<file path="config.mk">
export PLATFORM = asap7
export DESIGN_NAME = pulse_arbiter
export DESIGN_NICKNAME = d
export VERILOG_FILES = /design/src/rtl/pulse_arbiter.sv
export SDC_FILE = /design/constraint.sdc
export NUM_CORES = 1
export LEC_CHECK = 0
export BUFFER_PORTS_ARGS = -buffer_cell BUFx2_ASAP7_75t_R
export CAP_MARGIN = 40
export CORE_MARGIN = 1.5
export CORE_UTILIZATION = 55
export CORNER = TC
export CTS_CLUSTER_SIZE = 25
export DETAILED_ROUTE_END_ITERATION = 8
export PLACE_DENSITY = 0.79
export SKIP_CTS_REPAIR_TIMING = 1
export SLEW_MARGIN = 10
export SYNTH_ARGS = -nofsm -noshare
export SYNTH_HDL_FRONTEND = slang
export SYNTH_SLANG_ARGS = --single-unit
</file>
<file path="constraint.sdc">
# times in ps, capacitances in fF
create_clock -name clk -period 260 [get_ports clk]
set_input_delay 52 -clock clk [delete_from_list [all_inputs] [get_ports clk]]
set_output_delay 52 -clock clk [all_outputs]
set_load 2 [all_outputs]
</file>
<file path="src/rtl/pulse_arbiter.sv">
// Button-edge arbiter: sync -> optional debounce -> rising-edge detect -> pending flags,
// round-robin granted to one consumer. Define PULSE_ARBITER_DEBOUNCE_EN to add the debounce filter.
module pulse_arbiter #(
  parameter int NREQ      = 4,
  parameter int DB_CYCLES = 4
) (
  input  logic                    clk,
  input  logic                    rst,
  input  logic [NREQ-1:0]         bi,
  output logic                    bo,
  output logic [$clog2(NREQ)-1:0] bo_id,
  input  logic                    bo_ready,
  output logic [NREQ-1:0]         pend,
  output logic                    ovf,
  input  logic                    ovf_clr
);
  localparam int IDW = $clog2(NREQ);

  if (NREQ < 2 || NREQ > 8 || DB_CYCLES < 1 || DB_CYCLES > 255) begin : g_param_chk
    $error("pulse_arbiter: parameter out of range");
  end

  typedef enum logic {IDLE = 1'b0, GRANT = 1'b1} state_t;

  state_t            state_q, state_d;
  logic [NREQ-1:0]   s1_q, s2_q, filt, prev_q, edge_det, clr;
  logic [NREQ-1:0]   pend_q, pend_d;
  logic              ovf_q, ovf_d, ovf_set;
  logic [IDW-1:0]    bo_id_q, last_id_q, pick, idx;
  logic              found;

  always_ff @(posedge clk or posedge rst) begin
    if (rst) begin
      s1_q   <= '0;
      s2_q   <= '0;
      prev_q <= '0;
    end else begin
      s1_q   <= bi;
      s2_q   <= s1_q;
      prev_q <= filt;
    end
  end

`ifdef PULSE_ARBITER_DEBOUNCE_EN
  // Filtered level flips only after the synced level has disagreed for DB_CYCLES clocks.
  logic [NREQ-1:0]      filt_q;
  logic [NREQ-1:0][7:0] cnt_q;

  always_ff @(posedge clk or posedge rst) begin
    if (rst) begin
      filt_q <= '0;
      cnt_q  <= '0;
    end else begin
      for (int i = 0; i < NREQ; i++) begin
        if (s2_q[i] != filt_q[i]) begin
          if (cnt_q[i] == 8'(DB_CYCLES - 1)) begin
            filt_q[i] <= s2_q[i];
            cnt_q[i]  <= '0;
          end else begin
            cnt_q[i]  <= cnt_q[i] + 8'd1;
          end
        end else begin
          cnt_q[i] <= '0;
        end
      end
    end
  end

  assign filt = filt_q;
`else
  assign filt = s2_q;
`endif

  assign edge_det = filt & ~prev_q;
  assign clr      = (state_q == GRANT && bo_ready) ? (NREQ'(1) << bo_id_q) : '0;
  // Set beats the handshake clear for the same requester.
  assign pend_d   = (pend_q & ~clr) | edge_det;
  assign ovf_set  = |(edge_det & pend_q & ~clr);
  assign ovf_d    = ovf_set | (ovf_q & ~ovf_clr);

  // Round-robin search starting just after the last granted requester.
  always_comb begin
    pick  = last_id_q;
    idx   = '0;
    found = 1'b0;
    for (int k = 1; k <= NREQ; k++) begin
      idx = IDW'((int'(last_id_q) + k) % NREQ);
      if (!found && pend_q[idx]) begin
        pick  = idx;
        found = 1'b1;
      end
    end
  end

  always_ff @(posedge clk or posedge rst) begin
    if (rst) begin
      state_q   <= IDLE;
      pend_q    <= '0;
      ovf_q     <= 1'b0;
      bo_id_q   <= '0;
      last_id_q <= IDW'(NREQ - 1);
    end else begin
      state_q <= state_d;
      pend_q  <= pend_d;
      ovf_q   <= ovf_d;
      if (state_q == IDLE && |pend_q) bo_id_q <= pick;
      if (state_q == GRANT && bo_ready) last_id_q <= bo_id_q;
    end
  end

  always_comb begin
    state_d = state_q;
    case (state_q)
      IDLE:    if (|pend_q)  state_d = GRANT;
      GRANT:   if (bo_ready) state_d = IDLE;
      default: state_d = IDLE;
    endcase
  end

  always_comb begin
    bo = (state_q == GRANT);
  end

  assign bo_id = bo_id_q;
  assign pend  = pend_q;
  assign ovf   = ovf_q;
endmodule

</file>
## Word-level counts from Yosys, hierarchy flattened

Index checks and enable logic that the tools add are counted.

- $add $sub $neg: 4
- Order comparisons: 4
- Shift-type cells: 1
- Muxes and demuxes: 19
- Bitwise logic cells: 11
- Reductions and logical operators: 10

Operators with widths:

| kind | number |
|---|---|
| 4-bit bitwise AND | 4 |
| 2-bit by 3-bit < comparator with 1-bit output, second input constant | 4 |
| 1-bit 2-to-1 mux | 9 |
| 1-bit binary-select mux with 2-bit select | 4 |
| 2-bit 2-to-1 mux | 4 |
| 4-bit inverter | 2 |
| 4-bit OR reduction | 2 |
| 1-bit logical AND | 5 |
| 2-bit by 1-bit adder with 2-bit output, second input constant | 2 |
| 2-bit adder, second input constant | 2 |
| 4-bit 2-to-1 mux | 1 |
| 4-bit OR | 1 |
| 1-bit by 2-bit left shift with 4-bit output, first input constant | 1 |
| 1-bit logical NOT | 3 |
| 1-bit inverter | 2 |
| 1-bit one-hot mux with 2 select lines | 1 |
| 1-bit bitwise AND | 1 |
| 1-bit OR | 1 |

- Register bits after elaboration: 22
- Bits of input ports: 8
- Output and inout bits: 8
- Logic and storage cells: 57

## Depth between registers and ports, before layout

Gate-level depths: netlist (run 1).

- Depth after elaboration: 13
- Gate-level depth with buffers: 5
- Gate-level depth less buffers: 4

## Least setup slack after synthesis (run 1)

Ideal clock, no wire load.

- Path kind: flip-flop to flip-flop
- Start: register pend_q[2] (netlist: pend[2])
- End: register bo_id_q[0] (netlist: bo_id[0])
- Library setup time: 27.2 ps
- Arrival time: 176.3 ps
- Required time: 232.8 ps
- Setup slack: 56.5 ps
- Stages on the path, launching flop included: 5
- Buffers on the path: 0
- Period minus slack after synthesis: 203.5 ps
- Path through: DFFASRHQNx1 INVx2 AO22x1 AO222x2 OAI22x1

- Word-level cells in the longest chain between the ends: 12
- Elaborated cells on any way between the ends: 23
- Those cells by class: 15 x mux; 8 x reduce/logical

RTL lines:

| what | RTL line | source |
|---|---|---|
| from (decl) | 27 | `logic [NREQ-1:0] pend_q, pend_d;` |
| from (signal assigned) | 104 | `pend_q <= pend_d;` |
| 1-bit binary-select mux with 2-bit select | 88 | `if (!found && pend_q[idx]) begin` |
| 1-bit 2-to-1 mux (implied by the code) | 88 |  |
| 1-bit 2-to-1 mux | 88 |  |
| 1-bit logical NOT | 88 |  |
| 1-bit logical AND | 88 |  |
| 1-bit 2-to-1 mux | 88 |  |
| 1-bit logical NOT | 88 |  |
| 1-bit logical AND | 88 |  |
| 1-bit 2-to-1 mux | 88 |  |
| 1-bit logical NOT | 88 |  |
| 1-bit logical AND | 88 |  |
| 2-bit 2-to-1 mux | 88 |  |
| to (signal assigned) | 106 | `if (state_q == IDLE && \|pend_q) bo_id_q <= pick;` |
| to (decl) | 29 | `logic [IDW-1:0] bo_id_q, last_id_q, pick, idx;` |

Several ways; a longest one is shown, not always the timed one. The select of a mux whose other input is x is not followed.
A chain may end at the register's enable or synchronous reset.

## Worst setup path in the final report (run 1)

- Start: register state_q (netlist: bo)
- End: output bo

RTL lines:

| what | RTL line | source |
|---|---|---|
| from (decl) | 25 | `state_t state_q, state_d;` |
| from (signal assigned) | 103 | `state_q <= state_d;` |
| to (decl) | 10 | `output logic bo,` |

No word-level cell between the ends.

==> impl_metrics.json, run 1 <==
{
  "setup-tns-final_ps": 0,
  "die_area_um2": 64.37,
  "std_cell_rows": 18,
  "slew_violations": 0,
  "power_frac_comb": 0.432,
  "cts.path.max_buffers": 2,
  "place_ws_ps": 45.50,
  "cts.clk_slew.worst_paths_ps": 39,
  "worstMarginPinSlew_ps": 96.39,
  "final.period_utilization": 0.9190,
  "timing.hold.ws_ps": 13.38,
  "p_sw_uw": 139.7,
  "rsz0062_at_grt": "false",
  "syn2layout_area_growth_pct": 26.26,
  "power_density_mw_per_mm2": 19920,
  "routedWlPerCell_um": 1.323,
  "final-setup-viol-count": 0,
  "syn_area_per_cell_um2": 0.1652,
  "clock-sinks": 22,
  "total_leakage_power_nw": 9.827,
  "yosys_warnings": 1,
  "max_stage_delay_ps": 84,
  "vias": 868,
  "port_buffers": 15,
  "via_per_inst": 5.293,
  "tritoncts": "built",
  "m4RoutedLength_um": 17,
  "power.total_uw": 349.2,
  "criticalPathCategory": "reg2out",
  "synth_cell_types": 23,
  "post-route-min-period_ps": 238.9,
  "pwr-share-clk": 0.126,
  "drive_above_1_share": 0.3125,
  "intPower_uw": 209.5,
  "dp_cells": 156,
  "grt_max_degree": 14,
  "fill_cells": 131,
  "cp-start-kind": "flip-flop",
  "outcome": "complete, no violations",
  "grt_pass1_wl_um": 371,
  "initial_core_util": 0.5749,
  "hold_viol_final": 0,
  "seqCellArea_um2": 8.340,
  "synth_top_area_frac": 0.6008,
  "die_y_um": 8.023,
  "diodes": 0,
  "cpMaxStageDelayCell": "DFFASRHQNx1",
  "finalNetCount": 137,
  "drt_wl_total_um": 217,
  "seq_area_frac_synth": 0.6008,
  "wl_m3_um": 121,
  "yosysTopAreaCell": "DFFASRHQNx1",
  "m2_length_um": 70,
  "grt_pass1_vias": 866,
  "critical_path_arrival_ps": 187,
  "grt_usage": 0.04282,
  "required_ps": 208,
  "swShare": 0.4001,
  "final_antenna_net_count": 0,
  "ys_async_sr_fraction": 1.000,
  "hold_class": "in2reg",
  "crit_chain": "INVx2 -> BUFx2",
  "cap_violations": 0,
  "slew-limit-headroom": 0.6988,
  "cts_buffers": 3,
  "synth_common_cells": "DFFASRHQNx1 (22), INVx1 (15), AO21x1 (5), INVx2 (5), NOR2x1 (5)",
  "dp_hpwl_um": 180.3,
  "io_pins": 16,
  "first_iter_violations": 3,
  "gp_congestion": 0.4863,
  "h-tree-depth": 1,
  "core-area_um2": 24.14,
  "fin_cells": 164,
  "drc_errors": 0,
  "clkLatencyLatePin_ps": 48,
  "synthFlopType": "DFFASRHQNx1",
  "grt_overflow_total": 0,
  "pwr-share-seq": 0.442,
  "cp-end-kind": "primary output",
  "fin_skew_ps": 4.785,
  "multi_input_comb_area_um2": 4.389,
  "synth.most_common_cell": "DFFASRHQNx1",
  "syn_area_um2": 13.88,
  "cp_max_fo": 6,
  "fin_ws_ps": 21.07,
  "synth_cells": 84,
  "clockRootBuffer": "BUFx2",
  "max_freq_mhz": 4185,
  "synth-seq-cells": 22,
  "irDropWorstVdd_mv": 7.504,
  "dr.pass1.iters": 2,
  "die_width_um": 8.023,
  "yosys-top-cells-area": "DFFASRHQNx1 (60%), INVx1 (4.7%), AO22x1 (3.8%), AO31x2 (3.4%), AO21x1 (3.2%)"
}
critical path, delay by kind of cell, from the launching register on:
family	cells	cell delay, ps
DFF	1	84
buffers and inverters	2	54
routing by layer:
| metal | track usage | vias to the layer above | part of all wire |
|---|---|---|---|
| M2 | 0.07437 | 483 | 0.32 |
| M1 | - | 346 | - |
| M7 | 0 | - | 0 |
| M6 | 0 | 0 | 0 |
| M4 | 0.02294 | 11 | 0.078 |
| M5 | 0.01386 | 0 | 0.037 |
| M3 | 0.09623 | 28 | 0.56 |
flip-flops by register name, indices dropped and copies added, names as in the netlist:
register   count
filt           4
ovf            1
last_id_q      2
pend           4
bo             1
prev_q         4
s1_q           4
bo_id          2
power by group through the flow:
stage               Sequential [mW]  Combinational, mW  Clock, mW
floorplan                     0.147              0.129          0
global placement              0.156              0.148          0
detailed placement            0.157              0.150          0
CTS                           0.154              0.151     0.0450
global route                  0.156              0.160     0.0467
finish                        0.154              0.151     0.0440
cells in the final DEF, fill, tap and decap left out, drive strengths merged:
cell type   n
AO21        5
INV        22
AO22        4
OR4         4
AO32        1
AND3        2
AO222       1
OR3         1
OAI22       1
TIEHI      22
OAI21       1
AND4        4
OA31        1
BUF        23
AO31        2
AND2        1
OR2         1
OA21        4
NOR2        5
DFFASRHQN  22
NAND2       1
path summary, 6_finish.rpt:
path	depth (start not counted)	endpoint	slack [ps]	startpoint
worst max-delay path	2	bo	21	bo
worst min-delay path	2	s1_q[1]	13	bi[1]
worst max register to register	4	bo_id[0]	43	last_id_q[1]
worst min register to register	1	filt[1]	46	s1_q[1]
max in group asynchronous	3	filt[3]	170	rst
min in group asynchronous	2	bo	15	rst
cells by family after synthesis:
| kind of cell | synth area share |
|---|---|
| flops | 0.6008 |
| compound gates | 0.1880 |
| other cells | 0.003151 |
| buf+inv | 0.07983 |
| simple gates | 0.1282 |
cell type report:
type                            instances  share of cell area
Inverter                               21             0.05824
Timing Repair Buffer                   20             0.08403
Clock buffer                            3             0.01248
Tap cell                               36             0.05990
Clock inverter                          1            0.004160
Sequential cell                        22              0.4759
Multi-Input combinational cell         39              0.2504
Tie cell                               22             0.05491
metrics by stage:
step	utilization	area (µm²)
CTS	0.7138	17.23
finish	0.7258	17.53
floorplan	-	14.80
detailed placement	0.7017	16.94
global route	0.7258	17.53
global placement	0.7017	16.94
Power figures use the tool's default switching activity.
==> inputs of run 2 (changes only) <==
--- a/config.mk
+++ b/config.mk
@@ -13,6 +13,8 @@
 export CTS_CLUSTER_SIZE = 25
 export DETAILED_ROUTE_END_ITERATION = 8
 export PLACE_DENSITY = 0.79
+export RECOVER_POWER = 100
+export REMOVE_ABC_BUFFERS = 1
 export SKIP_CTS_REPAIR_TIMING = 1
 export SLEW_MARGIN = 10
 export SYNTH_ARGS = -nofsm -noshare
==> constraint.sdc (replaced) <==
# times in ps, capacitances in fF
create_clock -name clk -period 225 [get_ports clk]
set_input_delay 45 -clock clk [delete_from_list [all_inputs] [get_ports clk]]
set_output_delay 45 -clock clk [all_outputs]
set_load 2 [all_outputs]
==> impl_metrics.json, run 2 (synthesis results as in run 1) <==
{
  "power.total_uw": 448.6,
  "core-area_um2": 24.14,
  "m2_length_um": 81,
  "grt_usage": 0.04465,
  "rsz0062_at_grt": "true",
  "drc_errors": 0,
  "grt_max_degree": 17,
  "cp-end-kind": "primary output",
  "crit_chain": "INVx2 -> BUFx6f",
  "drive_above_1_share": 0.3741,
  "fin_skew_ps": 3.961,
  "grt_overflow_total": 0,
  "h-tree-depth": 1,
  "worst-path-buf-inv": 2,
  "criticalPathCategory": "reg2out",
  "via_per_inst": 5.354,
  "syn2layout_area_growth_pct": 34.14,
  "finalNetCount": 148,
  "critical_path_arrival_ps": 179,
  "std_cell_rows": 18,
  "clkLatencyLatePin_ps": 48,
  "top_layer": "M5",
  "stdcell_area_um2": 18.62,
  "cpMaxStageDelayCell": "DFFASRHQNx1",
  "cp-start-kind": "flip-flop",
  "cts_buffers": 3,
  "required_ps": 180,
  "m4RoutedLength_um": 21,
  "worstMarginPinSlew_ps": 69.36,
  "outcome": "complete, no violations",
  "post-route-min-period_ps": 224.5,
  "io_pins": 16,
  "crit_family": "flip-flops",
  "holdCritStartpoint": "bi[2]",
  "slew-limit-headroom": 0.7833,
  "final_antenna_net_count": 0,
  "final-setup-viol-count": 0,
  "max_stage_delay_ps": 82,
  "cts.path.max_buffers": 2,
  "final.period_utilization": 0.9977,
  "hold_class": "in2reg",
  "max_freq_mhz": 4455,
  "dr.pass1.iters": 3,
  "wl_m3_um": 127,
  "finish.utilization": 0.7711,
  "dpl_cell_area_um2": 17.20,
  "grt_pass1_wl_um": 376,
  "irDropWorstVdd_mv": 10.40,
  "initial_core_util": 0.5749,
  "cts.clk_slew.worst_paths_ps": 38,
  "routedWlPerCell_um": 1.377,
  "hold_viol_final": 0,
  "vias": 937,
  "die_area_um2": 64.37,
  "gp_congestion": 0.4864,
  "die_y_um": 8.023,
  "cp-startpoint": "bo",
  "layout_common_cells": "DFFASRHQNx1 (22), TIEHIx1 (22), BUFx2 (22)",
  "tritoncts": "built",
  "slew_violations": 0,
  "worstReg2RegStart": "pend[3]",
  "first_iter_violations": 22,
  "clockRootBuffer": "BUFx2",
  "total_leakage_power_nw": 11.50,
  "cp_max_fo": 5,
  "clock-sinks": 22,
  "drt_wl_total_um": 241,
  "power_density_mw_per_mm2": 24090,
  "dp_hpwl_um": 187.9,
  "cap_violations": 0,
  "die_width_um": 8.023,
  "port_buffers": 15,
  "grt_pass1_vias": 862,
  "diodes": 0
}
## run 2: per-layer routing
layer  GRT usage  vias to the layer above
M1             -                      368
M2       0.09060                      503
M3       0.09198                       55
M4       0.01178                       11
M5       0.02331                        0
M6             0                        0
M7             0                        -
## run 2: through the flow
| step | setup TNS [ps] | hold WS, ps | setup slack, ps | std cells |
|---|---|---|---|---|
| after global placement | 0 | 46.69 | 21.30 | 159 |
| after global routing | -5.229 | 3.846 | -5.229 | 175 |
| after detailed placement | 0 | 47.53 | 19.13 | 159 |
| after floorplan | 0 | 34.62 | 17.13 | 104 |
| after CTS | -10.15 | -10.80 | -6.334 | 163 |
| final | 0 | 6.596 | 0.5221 | 175 |
## run 2: layout make-up
cell class              instances  area (µm²)
inverters                      21       1.035
flip-flops and latches         22       8.340
fillers                       113       5.526
clock buffers                   3      0.2187
multi-input cells              39       4.389
well taps                      36       1.050
clock inverters                 1     0.07290
tie cells                      22      0.9623
repair buffers                 31       2.552
## run 2: where the power goes
part           total, mW  internal (mW)  switching [mW]
Sequential         0.167          0.139          0.0274
Clock             0.0512         0.0157          0.0354
Combinational      0.231          0.121           0.109
## run 2: worst paths after layout
kind	depth (start not counted)	slack [ps]	end
setup / recovery	2	0.5	bo
hold / removal	2	7	s1_q[2]
setup reg to reg	4	10	bo_id[0]
hold reg to reg	1	45	filt[3]
max in group asynchronous	4	127	bo_id[1]
min in group asynchronous	3	17	s1_q[1]
==> inputs of run 3 (changes only) <==
--- a/config.mk
+++ b/config.mk
@@ -12,6 +12,7 @@
 export CORNER = TC
 export CTS_CLUSTER_SIZE = 25
 export DETAILED_ROUTE_END_ITERATION = 8
+export HOLD_SLACK_MARGIN = 8.0
 export PLACE_DENSITY = 0.79
 export RECOVER_POWER = 100
 export REMOVE_ABC_BUFFERS = 1
==> impl_metrics.json, run 3 (synthesis results as in run 1) <==
{
  "outcome": "complete, but fails checks",
  "violations": "negative setup slack",
  "power_density_mw_per_mm2": 23960,
  "clock-sinks": 22,
  "cp-start-kind": "flip-flop",
  "hold_class": "in2async",
  "cap_violations": 0,
  "diodes": 0,
  "cp-end-kind": "primary output",
  "layout_common_cells": "BUFx2 (26), DFFASRHQNx1 (22), TIEHIx1 (22)",
  "final.period_utilization": 1.007,
  "drive_above_1_share": 0.3916,
  "cts_buffers": 3,
  "max_stage_delay_ps": 83,
  "port_buffers": 15,
  "crit_family": "flip-flops",
  "final_common_cell": "BUFx2",
  "core-area_um2": 24.14,
  "cp_max_fo": 5,
  "required_ps": 180,
  "clkLatencyLatePin_ps": 49,
  "via_per_inst": 5.648,
  "irDropWorstVdd_mv": 9.650,
  "die_area_um2": 64.37,
  "rsz0062_at_grt": "true",
  "fin_skew_ps": 4.462,
  "finalNetCount": 152,
  "crit_chain": "INVx2 -> BUFx6f",
  "die_y_um": 8.023,
  "fin_ws_ps": -1.687,
  "slew-limit-headroom": 0.7777,
  "grt_pass1_wl_um": 376,
  "cpMaxStageDelayCell": "DFFASRHQNx1",
  "cts.clk_slew.worst_paths_ps": 39,
  "post-route-min-period_ps": 226.7,
  "worstMarginPinSlew_ps": 71.15,
  "std_cell_rows": 18,
  "power.total_uw": 453.1,
  "die_width_um": 8.023,
  "grt_usage": 0.04465,
  "first_iter_violations": 15,
  "cts.path.max_buffers": 2,
  "tritoncts": "built",
  "criticalPathCategory": "reg2out",
  "slew_violations": 0,
  "final_antenna_net_count": 0,
  "syn2layout_area_growth_pct": 36.24,
  "initial_core_util": 0.5749,
  "grt_overflow_total": 0,
  "critical_path_arrival_ps": 182,
  "drt_wl_total_um": 267,
  "h-tree-depth": 1,
  "grt_max_degree": 17,
  "hold_viol_final": 0,
  "gp_congestion": 0.4864,
  "io_pins": 16,
  "clockRootBuffer": "BUFx2",
  "drc_errors": 0,
  "grt_pass1_vias": 862,
  "final-setup-viol-count": 1,
  "vias": 1011,
  "dr.pass1.iters": 2,
  "total_leakage_power_nw": 11.77,
  "dp_hpwl_um": 187.9,
  "routedWlPerCell_um": 1.492,
  "place_ws_ps": 19.13,
  "worst-path-buf-inv": 2,
  "max_freq_mhz": 4411
}
run 3: cell count changes in the layout (fill, tap and decap cells not counted):
cell / before / now
BUFx2: 22 / 26
run 3: layout make-up:
class	count	area, µm²
clock buffers	3	0.2187
clock inverters	1	0.07290
fillers	111	5.234
inverters	21	1.035
multi-input cells	39	4.389
flip-flops and latches	22	8.340
well taps	36	1.050
tie cells	22	0.9623
repair buffers	35	2.843
run 3: path summary, 6_finish.rpt:
kind | from | endpoint | slack [ps] | cells past startpoint
worst max register to register | pend[3] | bo_id[0] | 10 | 4
worst min register to register | s1_q[3] | filt[3] | 46 | 1
worst min-delay path | rst | s1_q[1] | 17 | 3
worst max-delay path | bo | bo | -2 | 2
min in group clk | bi[1] | s1_q[1] | 23 | 3
max in group asynchronous | rst | prev_q[3] | 126 | 4
run 3: per-layer routing:
| layer | vias up | wire length [µm] | GRT usage |
|---|---|---|---|
| M5 | 0 | 12 | 0.02331 |
| M2 | 561 | 89 | 0.09060 |
| M4 | 14 | 18 | 0.01178 |
| M7 | - | 0 | 0 |
| M3 | 60 | 146 | 0.09198 |
| M1 | 376 | - | - |
| M6 | 0 | 0 | 0 |
run 3: worst register-to-register path, stage delays in order, from the launching register on:
cell and delay, ps:
DFFASRHQNx1 79, BUFx3 30, AO22x1 26, AO222x2 45
OAI22x1 17
run 3: report_power, final:
group / internal, mW / leakage [nW] / switching (mW)
combinational: 0.122 / 7.45 / 0.111
sequential: 0.139 / 4.04 / 0.0279
clock: 0.0158 / 0.281 / 0.0365
run 3: stage by stage:
stage / utilization / hold slack, ps / std cells / area [µm²] / setup TNS [ps]
after CTS: 0.7246 / -10.80 / 163 / 17.50 / -10.15
after detailed placement: 0.7126 / 47.53 / 159 / 17.20 / 0
after global placement: 0.7126 / 46.69 / 159 / 17.20 / 0
final: 0.7832 / 17.01 / 179 / 18.91 / -1.687
after global routing: 0.7832 / 16.57 / 179 / 18.91 / -6.974
after floorplan: - / 34.62 / 104 / 14.71 / 0
